File: config.mk
export PLATFORM = ihp-sg13g2
export DESIGN_NAME = ssd_scan_ctrl
export DESIGN_NICKNAME = d
export VERILOG_FILES = /design/src/rtl/ssd_scan_ctrl.sv
export SDC_FILE = /design/constraint.sdc
export NUM_CORES = 1
export LEC_CHECK = 0
export ABC_CLOCK_PERIOD_IN_PS = 2750
export BUFFER_PORTS_ARGS = -buffer_cell sg13g2_buf_4
export CAP_MARGIN = 25
export CORE_ASPECT_RATIO = 1.75
export CORE_MARGIN = 20
export CORE_UTILIZATION = 50
export DETAILED_ROUTE_END_ITERATION = 8
export GPL_ROUTABILITY_DRIVEN = 0
export GPL_TIMING_DRIVEN = 0
export PLACE_DENSITY = 0.7
export RECOVER_POWER = 50
export SYNTH_ARGS = -nofsm -noshare
export SYNTH_HDL_FRONTEND = slang
export SYNTH_SLANG_ARGS = --single-unit
File: constraint.sdc
create_clock -name x1 -period 2.75 [get_ports x1]
set_input_delay 0.1375 -clock x1 [delete_from_list [all_inputs] [get_ports x1]]
set_output_delay 0.1375 -clock x1 [all_outputs]
set_load 0.05 [all_outputs]
File: src/rtl/ssd_scan_ctrl.sv
// Multiplexed common-anode seven-segment scanner with frame-aligned double
// buffering, per-digit blank/dp and PWM brightness within each digit slot.
module ssd_scan_ctrl #(
  parameter int unsigned DIGITS = 4,
  parameter int unsigned DIV    = 50000
) (
  input  logic                  x1,
  input  logic                  rst,
  input  logic [4*DIGITS-1:0]   value,
  input  logic [DIGITS-1:0]     dp,
  input  logic [DIGITS-1:0]     blank,
  input  logic                  load,
  input  logic [3:0]            bright,
  output logic [DIGITS-1:0]     anodes,
  output logic [7:0]            SSD,
  output logic                  pending,
  output logic                  frame_tick
);

  localparam int unsigned CW = $clog2(DIV);
  localparam int unsigned IW = (DIGITS > 1) ? $clog2(DIGITS) : 1;
  localparam int unsigned TW = $clog2(17 * DIV) + 1;
  localparam int unsigned VW = 4 * DIGITS;

  logic [CW-1:0]     cnt_q, cnt_d;
  logic [IW-1:0]     idx_q, idx_d;
  logic [VW-1:0]     pend_val_q, pend_val_d, sh_val_q, sh_val_d;
  logic [DIGITS-1:0] pend_dp_q, pend_dp_d, sh_dp_q, sh_dp_d;
  logic [DIGITS-1:0] pend_blank_q, pend_blank_d, sh_blank_q, sh_blank_d;
  logic              pending_q, pending_d;
  logic [DIGITS-1:0] anodes_q, anodes_d;
  logic [7:0]        ssd_q, ssd_d;
  logic              tick_q, tick_d;

  logic              last_cnt_c, fb_c, copy_c, lit_c, dp_sel_c, blank_sel_c;
  logic [3:0]        nib_c;
  logic [TW-1:0]     thr_c;

  function automatic logic [6:0] hex7(input logic [3:0] n);
    case (n)
      4'h0: hex7 = 7'h40;  4'h1: hex7 = 7'h79;  4'h2: hex7 = 7'h24;  4'h3: hex7 = 7'h30;
      4'h4: hex7 = 7'h19;  4'h5: hex7 = 7'h12;  4'h6: hex7 = 7'h02;  4'h7: hex7 = 7'h78;
      4'h8: hex7 = 7'h00;  4'h9: hex7 = 7'h10;  4'hA: hex7 = 7'h08;  4'hB: hex7 = 7'h03;
      4'hC: hex7 = 7'h46;  4'hD: hex7 = 7'h21;  4'hE: hex7 = 7'h06;  default: hex7 = 7'h0E;
    endcase
  endfunction

  // Scan counters, buffer transfer and next registered display outputs
  always_comb begin
    last_cnt_c  = (cnt_q == CW'(DIV - 1));
    fb_c        = last_cnt_c && (idx_q == IW'(DIGITS - 1));
    copy_c      = fb_c && pending_q;
    cnt_d       = last_cnt_c ? '0 : cnt_q + CW'(1);
    idx_d       = idx_q;
    if (last_cnt_c) idx_d = (idx_q == IW'(DIGITS - 1)) ? '0 : idx_q + IW'(1);

    sh_val_d     = sh_val_q;
    sh_dp_d      = sh_dp_q;
    sh_blank_d   = sh_blank_q;
    pend_val_d   = pend_val_q;
    pend_dp_d    = pend_dp_q;
    pend_blank_d = pend_blank_q;
    pending_d    = pending_q;
    if (copy_c) begin
      sh_val_d   = pend_val_q;
      sh_dp_d    = pend_dp_q;
      sh_blank_d = pend_blank_q;
      pending_d  = 1'b0;
    end
    // A load in the boundary cycle lands after the copy has taken the old data
    if (load) begin
      pend_val_d   = value;
      pend_dp_d    = dp;
      pend_blank_d = blank;
      pending_d    = 1'b1;
    end
    tick_d = copy_c;

    nib_c       = 4'h0;
    dp_sel_c    = 1'b0;
    blank_sel_c = 1'b0;
    for (int i = 0; i < int'(DIGITS); i++) begin
      if (idx_q == IW'(i)) begin
        nib_c       = sh_val_q[4*i +: 4];
        dp_sel_c    = sh_dp_q[i];
        blank_sel_c = sh_blank_q[i];
      end
    end

    thr_c = TW'((TW'(bright) + TW'(1)) * TW'(DIV)) >> 4;
    lit_c = !blank_sel_c && (TW'(cnt_q) < thr_c);

    for (int i = 0; i < int'(DIGITS); i++) begin
      anodes_d[i] = !(lit_c && (idx_q == IW'(i)));
    end
    ssd_d = lit_c ? {~dp_sel_c, hex7(nib_c)} : 8'hFF;
  end

  always_ff @(posedge x1) begin
    if (rst) begin
      cnt_q        <= '0;
      idx_q        <= '0;
      pend_val_q   <= '0;
      pend_dp_q    <= '0;
      pend_blank_q <= '0;
      pending_q    <= 1'b0;
      sh_val_q     <= '0;
      sh_dp_q      <= '0;
      sh_blank_q   <= '0;
      anodes_q     <= '1;
      ssd_q        <= 8'hFF;
      tick_q       <= 1'b0;
    end else begin
      cnt_q        <= cnt_d;
      idx_q        <= idx_d;
      pend_val_q   <= pend_val_d;
      pend_dp_q    <= pend_dp_d;
      pend_blank_q <= pend_blank_d;
      pending_q    <= pending_d;
      sh_val_q     <= sh_val_d;
      sh_dp_q      <= sh_dp_d;
      sh_blank_q   <= sh_blank_d;
      anodes_q     <= anodes_d;
      ssd_q        <= ssd_d;
      tick_q       <= tick_d;
    end
  end

  assign anodes     = anodes_q;
  assign SSD        = ssd_q;
  assign pending    = pending_q;
  assign frame_tick = tick_q;

endmodule

File: ihp-sg13g2_excerpts/config.mk
# From ihp-sg13g2/config.mk (excerpt)
# A value set with ?= is a default, which the design's own settings replace.
export DONT_USE_CELLS += \
sg13g2_lgcp_1 \
sg13g2_sighold \
sg13g2_slgcp_1 \
sg13g2_dfrbp_2
export CORE_MARGIN ?= 17.5
export PLACE_DENSITY ?= 0.65
export MIN_ROUTING_LAYER    ?= Metal2
export MAX_ROUTING_LAYER    ?= Metal5
File: ihp-sg13g2_excerpts/tech.lef
# From ihp-sg13g2/lef/sg13g2_tech.lef (excerpt)
LAYER Metal1
  TYPE ROUTING ;
  DIRECTION HORIZONTAL ;
  PITCH 0.42 ;
  WIDTH 0.16 ;
END Metal1
LAYER Metal2
  TYPE ROUTING ;
  DIRECTION VERTICAL ;
  PITCH 0.48 ;
  WIDTH 0.20 ;
END Metal2
LAYER Metal3
  TYPE ROUTING ;
  DIRECTION HORIZONTAL ;
  PITCH 0.42 ;
  WIDTH 0.20 ;
END Metal3
LAYER Metal4
  TYPE ROUTING ;
  DIRECTION VERTICAL ;
  PITCH 0.48 ;
  WIDTH 0.20 ;
END Metal4
LAYER Metal5
  TYPE ROUTING ;
  DIRECTION HORIZONTAL ;
  PITCH 0.42 ;
  WIDTH 0.20 ;
END Metal5
# From ihp-sg13g2/lef/sg13g2_stdcell.lef (excerpt)
SITE CoreSite
  CLASS CORE ;
  SIZE 0.48 BY 3.78 ;
END CoreSite
File: ihp-sg13g2_excerpts/setRC.tcl
# From ihp-sg13g2/setRC.tcl (excerpt)
# Resistance in kohm and capacitance in pF, per um of wire. Final timing uses extracted values instead.
set_layer_rc -layer Metal2 -resistance 2.53519E-03 -capacitance 1.69121E-04
set_layer_rc -layer Metal3 -resistance 1.54329E-03 -capacitance 1.82832E-04
set_layer_rc -layer Metal4 -resistance 6.31424E-04 -capacitance 1.66454E-04
set_layer_rc -layer Metal5 -resistance 6.84051E-04 -capacitance 8.57431E-05
set_wire_rc -signal -resistance 2.07259E-03 -capacitance 1.73072E-04
set_wire_rc -clock -resistance 2.48603E-03 -capacitance 1.44812E-04
File: ihp-sg13g2_excerpts/cells.lib
/* An excerpt, not the whole library; the values are those that the flow read. Cells: for some kinds
   of gate, the type with the most instances after synthesis (run 1). It also covers part of the
   worst setup path after layout (run 1). Some of that path's arcs have their delay table, with only
   the index points near the path's slews and loads. Where several tables fit an arc's edges, the
   slowest sets its delay; tables that set no delay on this path are left out. Other cells,
   attributes and tables are omitted. */
/* ihp-sg13g2/lib/sg13g2_stdcell_typ_1p20V_25C.lib */
library (sg13g2_stdcell_typ_1p20V_25C) {
  delay_model : table_lookup;
  capacitive_load_unit (1,pf);
  leakage_power_unit : "1pW";
  time_unit : "1ns";
  voltage_unit : "1V";
  nom_temperature : 25;
  nom_voltage : 1.2;
  operating_conditions (sg13g2_stdcell_typ_1p20V_25C) {
    process : 1;
    temperature : 25;
    voltage : 1.2;
  }
  lu_table_template (TIMING_DELAY_7x7ds1) {
    variable_1 : input_net_transition;
    variable_2 : total_output_net_capacitance;
  }
  cell (sg13g2_a21oi_1) {
    area : 9.072;
    cell_leakage_power : 114.477;
    pin (Y) {
      direction : "output";
      function : "!((A1*A2)+B1)";
      max_capacitance : 0.3;
    }
    pin (A1) {
      direction : "input";
      capacitance : 0.00301392;
    }
    pin (A2) {
      direction : "input";
      capacitance : 0.00304949;
    }
    pin (B1) {
      direction : "input";
      capacitance : 0.00287829;
    }
  }
  cell (sg13g2_and3_1) {
    area : 12.7008;
    pin (X) {
      direction : "output";
      function : "(A*B*C)";
      max_capacitance : 0.3;
      timing () {
        related_pin : "C";
        timing_sense : positive_unate;
        timing_type : combinational;
        cell_rise (TIMING_DELAY_7x7ds1) {
          index_1 ("0.0966, 0.174, 0.3294");
          index_2 ("0.001, 0.0234");
          values ( \
            "0.132, 0.208011", \
            "0.152779, 0.230248", \
            "0.18448, 0.264937" \
          );
        }
      }
    }
    pin (A) {
      direction : "input";
      capacitance : 0.00253572;
    }
    pin (B) {
      direction : "input";
      capacitance : 0.00251441;
    }
    pin (C) {
      direction : "input";
      capacitance : 0.00252248;
    }
  }
  cell (sg13g2_buf_4) {
    area : 14.5152;
    pin (X) {
      direction : "output";
      function : "A";
      max_capacitance : 1.2;
      timing () {
        related_pin : "A";
        timing_sense : positive_unate;
        timing_type : combinational;
        cell_fall (TIMING_DELAY_7x7ds1) {
          index_1 ("0.0966, 0.174");
          index_2 ("0.001, 0.0936, 0.156");
          values ( \
            "0.0998451, 0.165055, 0.200625", \
            "0.124525, 0.191821, 0.227359" \
          );
        }
      }
    }
    pin (A) {
      direction : "input";
      capacitance : 0.00370215;
    }
  }
  cell (sg13g2_dfrbpq_1) {
    area : 48.9888;
    cell_leakage_power : 510.516;
    pin (Q) {
      direction : "output";
      function : "IQ";
      max_capacitance : 0.3;
    }
    pin (CLK) {
      direction : "input";
      capacitance : 0.00276968;
    }
    pin (D) {
      direction : "input";
      capacitance : 0.00141962;
    }
    pin (RESET_B) {
      direction : "input";
      capacitance : 0.00508666;
    }
    ff (IQ,IQN) {
      clear : "RESET_B'";
      clocked_on : "CLK";
      next_state : "D";
    }
  }
  cell (sg13g2_inv_1) {
    area : 5.4432;
    pin (Y) {
      direction : "output";
      function : "!(A)";
      max_capacitance : 0.3;
      timing () {
        related_pin : "A";
        timing_sense : negative_unate;
        timing_type : combinational;
        cell_fall (TIMING_DELAY_7x7ds1) {
          index_1 ("0.0966, 0.174");
          index_2 ("0.001, 0.0234, 0.039");
          values ( \
            "0.0396842, 0.11785, 0.155482", \
            "0.0504068, 0.151895, 0.196172" \
          );
        }
      }
    }
    pin (A) {
      direction : "input";
      capacitance : 0.00286745;
    }
  }
  cell (sg13g2_mux2_1) {
    area : 18.144;
    pin (X) {
      direction : "output";
      function : "(!S*A0)+(S*A1)";
      max_capacitance : 0.3;
      timing () {
        related_pin : "S";
        timing_sense : negative_unate;
        timing_type : combinational;
        when : "(A0 * !A1)";
        cell_rise (TIMING_DELAY_7x7ds1) {
          index_1 ("0.0966, 0.174");
          index_2 ("0.001, 0.0234, 0.039");
          values ( \
            "0.148863, 0.218209, 0.261906", \
            "0.169573, 0.238893, 0.282511" \
          );
        }
      }
    }
    pin (A0) {
      direction : "input";
      capacitance : 0.00278055;
    }
    pin (A1) {
      direction : "input";
      capacitance : 0.00288461;
    }
    pin (S) {
      direction : "input";
      capacitance : 0.00505031;
    }
  }
  cell (sg13g2_nand2_1) {
    area : 7.2576;
    cell_leakage_power : 81.2456;
    pin (Y) {
      direction : "output";
      function : "!(A*B)";
      max_capacitance : 0.3;
    }
    pin (A) {
      direction : "input";
      capacitance : 0.00288593;
    }
    pin (B) {
      direction : "input";
      capacitance : 0.00297812;
    }
  }
  cell (sg13g2_nor2_1) {
    area : 7.2576;
    cell_leakage_power : 82.9235;
    pin (Y) {
      direction : "output";
      function : "!(A+B)";
      max_capacitance : 0.3;
    }
    pin (A) {
      direction : "input";
      capacitance : 0.00304068;
    }
    pin (B) {
      direction : "input";
      capacitance : 0.00291906;
    }
  }
  cell (sg13g2_nor2b_1) {
    area : 9.072;
    pin (Y) {
      direction : "output";
      function : "!(A+!B_N)";
      max_capacitance : 0.3;
      timing () {
        related_pin : "B_N";
        timing_sense : positive_unate;
        timing_type : combinational;
        cell_rise (TIMING_DELAY_7x7ds1) {
          index_1 ("0.0186, 0.0966");
          index_2 ("0.001, 0.0234");
          values ( \
            "0.0718906, 0.203199", \
            "0.105429, 0.236985" \
          );
        }
      }
    }
    pin (A) {
      direction : "input";
      capacitance : 0.00292348;
    }
    pin (B_N) {
      direction : "input";
      capacitance : 0.00226593;
    }
  }
}
Cells and area after synthesis (run 1), for the excerpt's cell types
{ "synth_cell_usage": {"columns": ["cell_type", "count", "total_area_um2"], "rows": [
  ["dfrbpq_1", 80, 3919.1],
  ["nand2_1", 40, 290.3],
  ["a21oi_1", 35, 317.5],
  ["nor2_1", 33, 239.5],
  ["nor2b_1", 32, 290.3],
  ["mux2_1", 27, 489.9],
  ["inv_1", 17, 92.5],
  ["and3_1", 4, 50.8],
  ["buf_4", 3, 43.5],
  ["types not in the excerpt (29)", 218, 2547.0],
  ["total", 489, 8280.5]
]} }

Worst setup path after layout (run 1), arc by arc
With extracted wires. A load is pins plus wire; the timer also models wire resistance, so a delay can differ from the table's value at that load.
{ "layout_path_start": {"kind": "register to register", "launch_clk_at_ns": 0.2914} }
{ "layout_path_arcs": {"columns": ["cell_type", "pins", "edges", "input_wire_delay_ns", "input_transition_ns", "output_load_pF", "cell_delay_ns"], "rows": [
  ["dfrbpq_1", "CLK->Q", "rise->rise", 0.0000, 0.0264, 0.0033, 0.1668],
  ["buf_1", "A->X", "rise->rise", 0.0000, 0.0255, 0.0317, 0.1411],
  ["inv_1", "A->Y", "rise->fall", 0.0001, 0.1346, 0.0290, 0.1492],
  ["or4_1", "C->X", "fall->fall", 0.0002, 0.1124, 0.0061, 0.2161],
  ["nor4_1", "C->Y", "fall->rise", 0.0001, 0.0506, 0.0068, 0.1768],
  ["and3_1", "C->X", "rise->rise", 0.0001, 0.1763, 0.0040, 0.1635],
  ["buf_1", "A->X", "rise->rise", 0.0000, 0.0403, 0.0231, 0.1238],
  ["nand4_1", "D->Y", "rise->fall", 0.0002, 0.1007, 0.0049, 0.1410],
  ["buf_4", "A->X", "fall->fall", 0.0000, 0.1150, 0.0501, 0.1400],
  ["buf_8", "A->X", "fall->fall", 0.0008, 0.0540, 0.0190, 0.0862],
  ["buf_1", "A->X", "fall->fall", 0.0003, 0.0236, 0.0492, 0.1674],
  ["mux2_1", "S->X", "fall->rise", 0.0004, 0.1565, 0.0062, 0.1810],
  ["nor2b_1", "B_N->Y", "rise->rise", 0.0001, 0.0431, 0.0047, 0.1039]
]} }
{ "layout_path_end": {"arrival_ns": 2.2507, "required_time_ns": 2.9067, "path_slack_ns": 0.6561} }

==> run_results.csv, run 1 <==
group,metric,value,unit
run_status,status,"finished with violations",
run_status,violations,"fanout limit",
timing,fmax,478,MHz
route,wirelength,15.3,mm
clocking,htreeDepth,4,
run,max_cap_viol_count,0,
floorplan,io_pins,45,
route,drtAntennaViolNets,0,
setup_path,r2r-start,"cnt_q[14]",
layout,antenna_cells,0,
power_and_ir_drop,peakVddDrop,0.00401,V
logic_synthesis,synth_seq_cells,80,
timing,finalCritPeriodShare,0.761,
route,routedWlPerCell,23.0,um
logic_synthesis,seq_area_frac_synth,0.473,
clocking,cts_sinks,80,
timing,fanout_violations,1,
setup_path,critPathLaunchType,"flop",
global_route,grt_max_degree,17,
setup_path,worstSetupEndpointType,"flop",
clocking,cts_resized,0,
setup_path,rrSetupSlack,660,ps
clocking,cts_root_buf,"buf_8",
global_route,grt_pass1_wl,24.4,mm
route,avgViaCountPerCell,5.74,
global_route,grt_pass1_vias,3738,
setup_path,critPathKind,"reg2reg",
timing,finalSetupViolations,0,
place,portBuffers,40,
place,dp_cells,637,
global_route,grt_overflow,0,
floorplan,design.core.area,16100,um2
floorplan,fp.dieH,210,um
clocking,clk_pin_slew,30,ps
route,drt-initial-drc-count,223,
floorplan,dieWidth,137,um
logic_synthesis,ys_warn_count,1,
timing,worstMarginPinSlew,295,ps
timing,hold_viol,0,
timing,drv_slew,0,
clocking,clockBufferDepth,2,
floorplan,die_area,28900,um2
timing,slew_headroom,0.882,
route,route.detailed.drc,0,
clocking,hold_buffers,6,
floorplan,nWellTaps,0,
global_route,track_usage,0.0764,
power_and_ir_drop,total_power,3.00,mW
power_and_ir_drop,power.density,290,nW/um2
power_and_ir_drop,p_leak,427,nW
logic_synthesis,syn_area,8280,um2
logic_synthesis,syn-instance-count,489,
min_path,holdCritPathClass,"in2reg",
route,vias,3805,
timing,rsz0062_at_grt,"no",
layout,fin_util,0.642,
layout,fill_cells,812,
setup_path,crit_fanout,8,
place,dp_hpwl,12.4,mm
floorplan,start_util,0.514,
clocking,postCtsSetupRepairBufs,0,
layout,layout.nets,696,
min_path,hp-start,"value[0]",
logic_synthesis,synth_cell_type_count,38,
global_route,antenna_found_initial,0,
timing,fin_crit,2090,ps
setup_path,cp.required,2910,ps
setup_path,worstSetupStartpoint,"cnt_q[14]",
layout,synthToLayoutAreaGrowth,25.0,%
logic_synthesis,synth.avg_cell_area,16.9,um2
clocking,cts_tree,"built",
layout,final_cell_mix,"80 x dfrbpq_1, 80 x tiehi, 72 x buf_1",
layout,stdcell_count,663,
clocking,cts_buffers,17,
timing,fin_skew,10.3,ps
timing,fin_setup_tns,0,ps
layout,drive_gt1_frac,0.0950,
floorplan,row_count,44,
route,first_pass_iters,4,
clocking,clk_latency,300,ps
setup_path,cp.arrival,2250,ps
==> stage by stage <==
step	hold WS, ps	worst slack [ps]	instance area, um2
after CTS	0.313	816	10500
after global routing	1.81	496	10400
after detailed placement	295	737	9650
final	24.4	656	10400
after floorplan	247	1250	8850
after global placement	294	1030	9430
==> cells in the mapped netlist (all sizes together) <==
cell	n	share of area
mux4	6	0.028
a22oi	10	0.013
nor3	5	0.0064
and4	2	0.0035
nor4	3	0.0053
and2	6	0.0068
nand2	40	0.035
xnor2	20	0.035
or2	6	0.0066
tiehi	1	0.00088
o21ai	26	0.028
xor2	4	0.0070
or4	1	0.0018
a21oi	35	0.038
nor2	34	0.030
a221oi	12	0.021
and3	4	0.0061
nand4	10	0.013
a21o	2	0.0031
dfrbpq	80	0.47
nand3	14	0.015
nand3b	5	0.0077
nand2b	36	0.039
buf	48	0.066
mux2	27	0.059
inv	19	0.013
nor2b	33	0.037
==> worst max-delay path: stages, from the launching register on <==
cell      delay [ps]
dfrbpq_1         170
buf_1            140
inv_1            150
or4_1            220
nor4_1           180
and3_1           160
buf_1            120
nand4_1          140
buf_4            140
buf_8             90
buf_1            170
mux2_1           180
nor2b_1          100
==> cells by family (layout without fill, tap and decap cells) <==
logic type / after synthesis / in the layout / synth area share
AOI/OAI and AO/OA: 85 / 85 / 0.104
xor gates and xnor gates: 24 / 24 / 0.0421
buffers and inverters: 67 / 162 / 0.0791
DFF: 80 / 80 / 0.473
muxes: 33 / 33 / 0.0868
other: 1 / 80 / 0.000876
and+or+nand+nor: 199 / 199 / 0.214
==> layer usage <==
metal / global-route usage / wire (um) / part of all wire
Metal5: 0 / 0 / 0
Metal2: 0.229 / 8800 / 0.58
Metal4: 0.00372 / 1110 / 0.073
Metal3: 0.0916 / 5350 / 0.35
==> where the power goes <==
part,switching (mW),internal [mW]
combinational,0.100,0.0773
sequential,0.00804,1.59
clock,0.356,0.869
total,0.465,2.54
==> state kept, by name (all words and copies together) (netlist names) <==
name	flops
SSD	8
anodes	4
cnt_q	16
frame_tick	1
idx_q	2
pend_blank_q	4
pend_dp_q	4
pend_val_q	16
pending	1
sh_blank_q	4
sh_dp_q	4
sh_val_q	16
==> cell type report <==
class	instances	area, um2	share of cell area
flip-flops and latches	80	3920	0.378
tie cells	80	581	0.0561
clock buffers	17	749	0.0724
plain buffers	48	472	0.0456
multi-input cells	341	3690	0.356
inverters	19	109	0.0105
repair buffers	78	836	0.0808
==> worst paths after layout <==
check / cells after the start / end
worst max-delay path: 12 / sh_val_q[14]
worst min register to register: 2 / pend_dp_q[2]
worst min-delay path: 3 / pend_val_q[0]
worst max register to register: 12 / sh_val_q[14]
(Power assumes the default switching activity.)
==> run 2: changes to the inputs <==
Settings changed: ABC_CLOCK_PERIOD_IN_PS 2750 to 2200.
Clock period 2.75 ns to 2.2 ns, I/O delays scaled along.
==> run 2 against run 1 <==
Against the previous run: the run still ends with fanout limit unresolved; sequential power rose by 25%; sequential share of layout area shrank 0.93 points; non-clock buffer count increased by 15; wire length increased by 0.87%; global-route usage up 0.056 points; sequential cell count unchanged; critical path type unchanged.
==> run_results.csv, run 2 (synthesis gave the netlist of run 1 again) <==
group,metric,value,unit
run_status,violations,"fanout limit",
clocking,cts_root_buf,"buf_8",
global_route,grt_pass1_wl,24.7,mm
layout,synthToLayoutAreaGrowth,28.2,%
place,dp_hpwl,12.4,mm
global_route,grt_pass1_vias,3792,
power_and_ir_drop,peakVddDrop,0.00428,V
global_route,grt_overflow,0,
global_route,grtUsagemetal4,0.00372,
layout,antenna_cells,0,
timing,fanout_violations,1,
place,dp_slack,215,ps
route,vias,3865,
setup_path,crit_fanout,8,
run_status,status,"finished with violations",
route,routedWlPerCell,22.7,um
global_route,grtUsagemetal3,0.0903,
clocking,htreeDepth,4,
route,drt-initial-drc-count,225,
timing,finalCritPeriodShare,0.902,
clocking,cts_tree,"built",
timing,hold_viol,0,
global_route,use_metal2,0.234,
timing,drv_slew,0,
global_route,top_usage_layer,"Metal2",
clocking,cts_sinks,80,
clocking,clk_latency,300,ps
route,wirelength,15.4,mm
layout,drive_gt1_frac,0.0929,
floorplan,fp.dieH,210,um
timing,slew_headroom,0.875,
timing,fin_crit,1990,ps
setup_path,critPathKind,"reg2reg",
timing,worstMarginPinSlew,312,ps
route,wirelength_metal2,8.99,mm
timing,fin_skew,10.5,ps
power_and_ir_drop,power.density,355,nW/um2
clocking,clk_pin_slew,30,ps
timing,rsz0062_at_grt,"no",
setup_path,cp.arrival,2150,ps
run,max_cap_viol_count,0,
place,dp_cells,637,
timing,fin_setup_tns,0,ps
power_and_ir_drop,p_leak,417,nW
route,first_pass_iters,5,
route,avgViaCountPerCell,5.70,
clocking,postCtsSetupRepairBufs,0,
layout,stdcell_count,678,
setup_path,worstSetupEndpointType,"flop",
route,metal4_length,1.04,mm
route,route.detailed.drc,0,
timing,setup_slack,215,ps
floorplan,start_util,0.514,
global_route,antenna_found_initial,0,
floorplan,design.core.area,16100,um2
place,portBuffers,40,
global_route,grt_max_degree,17,
setup_path,critPathLaunchType,"flop",
floorplan,row_count,44,
layout,layout.nets,711,
min_path,holdCritPathClass,"in2reg",
route,wl_metal3,5.35,mm
timing,finalSetupViolations,0,
floorplan,io_pins,45,
clocking,cts_buffers,17,
layout,reg.largest.list,"cnt_q: 16 flops, pend_val_q: 16 flops, sh_val_q: 16 flops",
setup_path,cp.required,2360,ps
layout,final_cell_mix,"80 x dfrbpq_1, 80 x tiehi, 71 x buf_1",
floorplan,dieWidth,137,um
timing,hold_slack,120,ps
floorplan,nWellTaps,0,
route,drtAntennaViolNets,0,
clocking,clockBufferDepth,2,
timing,fmax,504,MHz
global_route,track_usage,0.0769,
floorplan,die_area,28900,um2
-- run 2: cell count changes in the layout (fill, tap and decap cells not counted), sizes merged --
cell / previous run / this run
buf: 130 / 129
dlygate4sd2: 4 / 5
dlygate4sd3: 9 / 24
-- run 2: final timing paths --
path / startpoint / end / slack (ps) / depth (start not counted)
worst min-delay path: load / pend_blank_q[2] / 120 / 4
worst min register to register: pend_dp_q[2] / pend_dp_q[2] / 300 / 2
worst max register to register: cnt_q[14] / sh_val_q[3] / 210 / 12
worst max-delay path: cnt_q[14] / sh_val_q[3] / 210 / 12
-- run 2: where the power goes --
part	switching [mW]	total (mW)	internal, mW
Combinational	0.128	0.239	0.111
Clock	0.445	1.53	1.09
Sequential	0.00999	2.00	1.99
-- run 2: per-stage QoR --
step                total power [mW]  instance area, um2  utilization
floorplan                       2.16                8850            -
global placement                2.22                9430        0.585
detailed placement              2.24                9650        0.598
CTS                             3.80               10800        0.668
global route                    3.88               10600        0.658
finish                          3.77               10600        0.658
-- run 2: final cells by class --
| cell class | instances | area, um2 |
|---|---|---|
| buffer | 48 | 488 |
| tie | 80 | 581 |
| sequential | 80 | 3920 |
| clock buffer | 17 | 749 |
| multi-input combinational | 341 | 3690 |
| timing repair buffer | 93 | 1080 |
| inverter | 19 | 109 |
| fill | 794 | 5510 |
-- run 2: routing by layer --
layer   vias up  share of wire
Metal5        -              0
Metal1     2043              -
Metal2     1663           0.58
Metal4        0          0.068
Metal3      159           0.35
-- run 2: critical path, stage by stage (launching register included) --
cell and delay, ps:
dfrbpq_1 180, buf_8 80, inv_1 90, or4_1 210, nor4_1 180, and3_1 160, buf_1 120, nand4_1 140
buf_4 140, buf_8 90, buf_1 190, mux2_1 180, nor2b_1 90
-- run 2: timing repair --
item                                   CTS  global route
endpoints found under the hold margin   23             1
resized for setup                        0             0
hold buffers                            23             1
==> run 3: changes to the inputs <==
Settings changed: CORE_UTILIZATION 50 to 35, PLACE_DENSITY 0.7 to not set.
==> run 3 against run 2 <==
Against the previous run: the run still ends with fanout limit unresolved; worst hold slack improved by 7.7 ps; sequential power barely moved; non-clock buffer count did not move; clock skew fell by 7.6 ps; design area rose by 0.14%; critical path type unchanged; largest cell class unchanged; highest routed layer is now Metal5.
==> run_results.csv, run 3 (synthesis gave the netlist of run 1 again) <==
group,metric,value,unit
timing,rsz0062_at_grt,"no",
global_route,grt_pass1_vias,3942,
layout,reg.largest.list,"cnt_q: 16 flops, pend_val_q: 16 flops, sh_val_q: 16 flops",
clocking,cts_root_buf,"buf_8",
place,portBuffers,40,
layout,drive_gt1_frac,0.103,
global_route,grt_max_degree,17,
route,wirelength,16.5,mm
place,dp_hpwl,13.5,mm
place,dp_cells,637,
route,wl_metal3,5.82,mm
timing,fin_setup_tns,0,ps
min_path,hp-start,"load",
setup_path,cp_common_cell,"buf_1",
layout,final_cell_mix,"80 x dfrbpq_1, 80 x tiehi, 70 x buf_1",
route,vias,3956,
timing,slew_headroom,0.895,
run,max_cap_viol_count,0,
timing,drv_slew,0,
min_path,worstHoldPathCells,4,
setup_path,critPathSlowestCell,"mux4_1",
timing,finalSetupViolations,0,
clocking,clk_pin_slew,30,ps
floorplan,start_util,0.357,
setup_path,critical_path.max_stage_delay,300,ps
floorplan,die_area,38000,um2
min_path,worstHoldEndpoint,"pend_val_q[0]",
clocking,cts_sinks,80,
setup_path,cp.required,2340,ps
run_status,violations,"fanout limit",
route,routedWlPerCell,24.4,um
timing,finalCritPeriodShare,0.902,
route,avgViaCountPerCell,5.83,
route,route.detailed.drc,0,
setup_path,crit_chain,"buf_1, buf_1, buf_1, mux4_1, nor2b_1, o21ai_1, a21oi_1, buf_2, buf_1, nand3_1",
floorplan,design.core.area,23200,um2
setup_path,critPathKind,"reg2reg",
layout,fin_util,0.459,
clocking,cts_buffers,17,
setup_path,r2r-end,"SSD[7]",
place,dp_slack,153,ps
clocking,clk_latency,290,ps
global_route,antenna_found_initial,0,
timing,fin_skew,2.85,ps
layout,layout.nets,711,
global_route,grt_overflow,0,
setup_path,r2r-start,"idx_q[0]",
power_and_ir_drop,power.density,356,nW/um2
layout,antenna_cells,0,
power_and_ir_drop,total_power,3.79,mW
route,drtAntennaViolNets,0,
floorplan,fp.dieH,243,um
layout,stdcell_count,678,
global_route,track_usage,0.0624,
route,wirelength_metal2,9.48,mm
clocking,htreeDepth,4,
clocking,cts_tree,"built",
layout,fill_cells,1391,
setup_path,rrSetupSlack,220,ps
setup_path,critPathLaunchType,"flop",
global_route,grt_pass1_wl,26.2,mm
timing,fanout_violations,1,
run_status,status,"finished with violations",
floorplan,nWellTaps,0,
power_and_ir_drop,peakVddDrop,0.00548,V
timing,worstMarginPinSlew,264,ps
setup_path,cp.arrival,2120,ps
floorplan,dieWidth,156,um
floorplan,row_count,53,
setup_path,crit_fanout,8,
route,metal4_length,1.23,mm
timing,setup_slack,216,ps
route,first_pass_iters,5,
clocking,postCtsSetupRepairBufs,0,
min_path,holdCritPathClass,"in2reg",
setup_path,worstSetupEndpointType,"flop",
clocking,clockBufferDepth,2,
floorplan,io_pins,45,
timing,hold_viol,0,
timing,fmax,504,MHz
setup_path,r2r_cells,10,
timing,fin_crit,1980,ps
layout,synthToLayoutAreaGrowth,28.4,%
power_and_ir_drop,p_leak,843,nW
route,drt-initial-drc-count,269,
-- run 3: where the power goes --
group | internal, mW | switching [mW]
clock network | 1.09 | 0.457
logic | 0.111 | 0.131
registers | 1.99 | 0.0105
-- run 3: layout make-up --
cell class	instances	area, um2	area share
flip-flops and latches	80	3920	0.369
multi-input cells	341	3700	0.348
repair buffers	93	1080	0.102
clock buffers	17	749	0.0705
tie cells	80	581	0.0546
plain buffers	48	490	0.0461
inverters	19	111	0.0104
-- run 3: through the flow --
stage          instance area (um2)  hold slack, ps
2_1_floorplan                 8850             220
3_3_place_gp                  9430             286
3_5_place_dp                  9650             288
4_1_cts                      10800             108
5_1_grt                      10600             134
6_report                     10600             127
-- run 3: per-layer routing --
layer,up-vias,track usage,part of all wire
Metal1,2034,-,-
Metal4,6,0.00338,0.075
Metal3,193,0.0776,0.35
Metal5,-,0,0.00030
Metal2,1723,0.182,0.57
-- run 3: how the worst max path moves through the flow --
stage,start,endpoint,cells past startpoint
2_1_floorplan,cnt_q[14],sh_blank_q[1],11
3_3_place_gp,idx_q[0],SSD[7],8
3_5_place_dp,bright[0],SSD[7],12
4_1_cts,idx_q[0],SSD[7],10
5_1_grt,cnt_q[14],sh_val_q[3],12
6_report,idx_q[0],SSD[7],10
-- run 3: critical path, delay by kind of cell (launching register included) --
| kind | cells | cell delay [ps] |
|---|---|---|
| DFF | 1 | 170 |
| AOI/OAI and AO/OA | 2 | 220 |
| and+or+nand+nor | 2 | 240 |
| buffers and inverters | 5 | 890 |
| muxes | 1 | 300 |
-- run 3: repair_timing --
item | in CTS | in global routing
hold buffers | 24 | 0
gates resized for setup | 0 | 0
endpoints found under the hold margin | 24 | 0
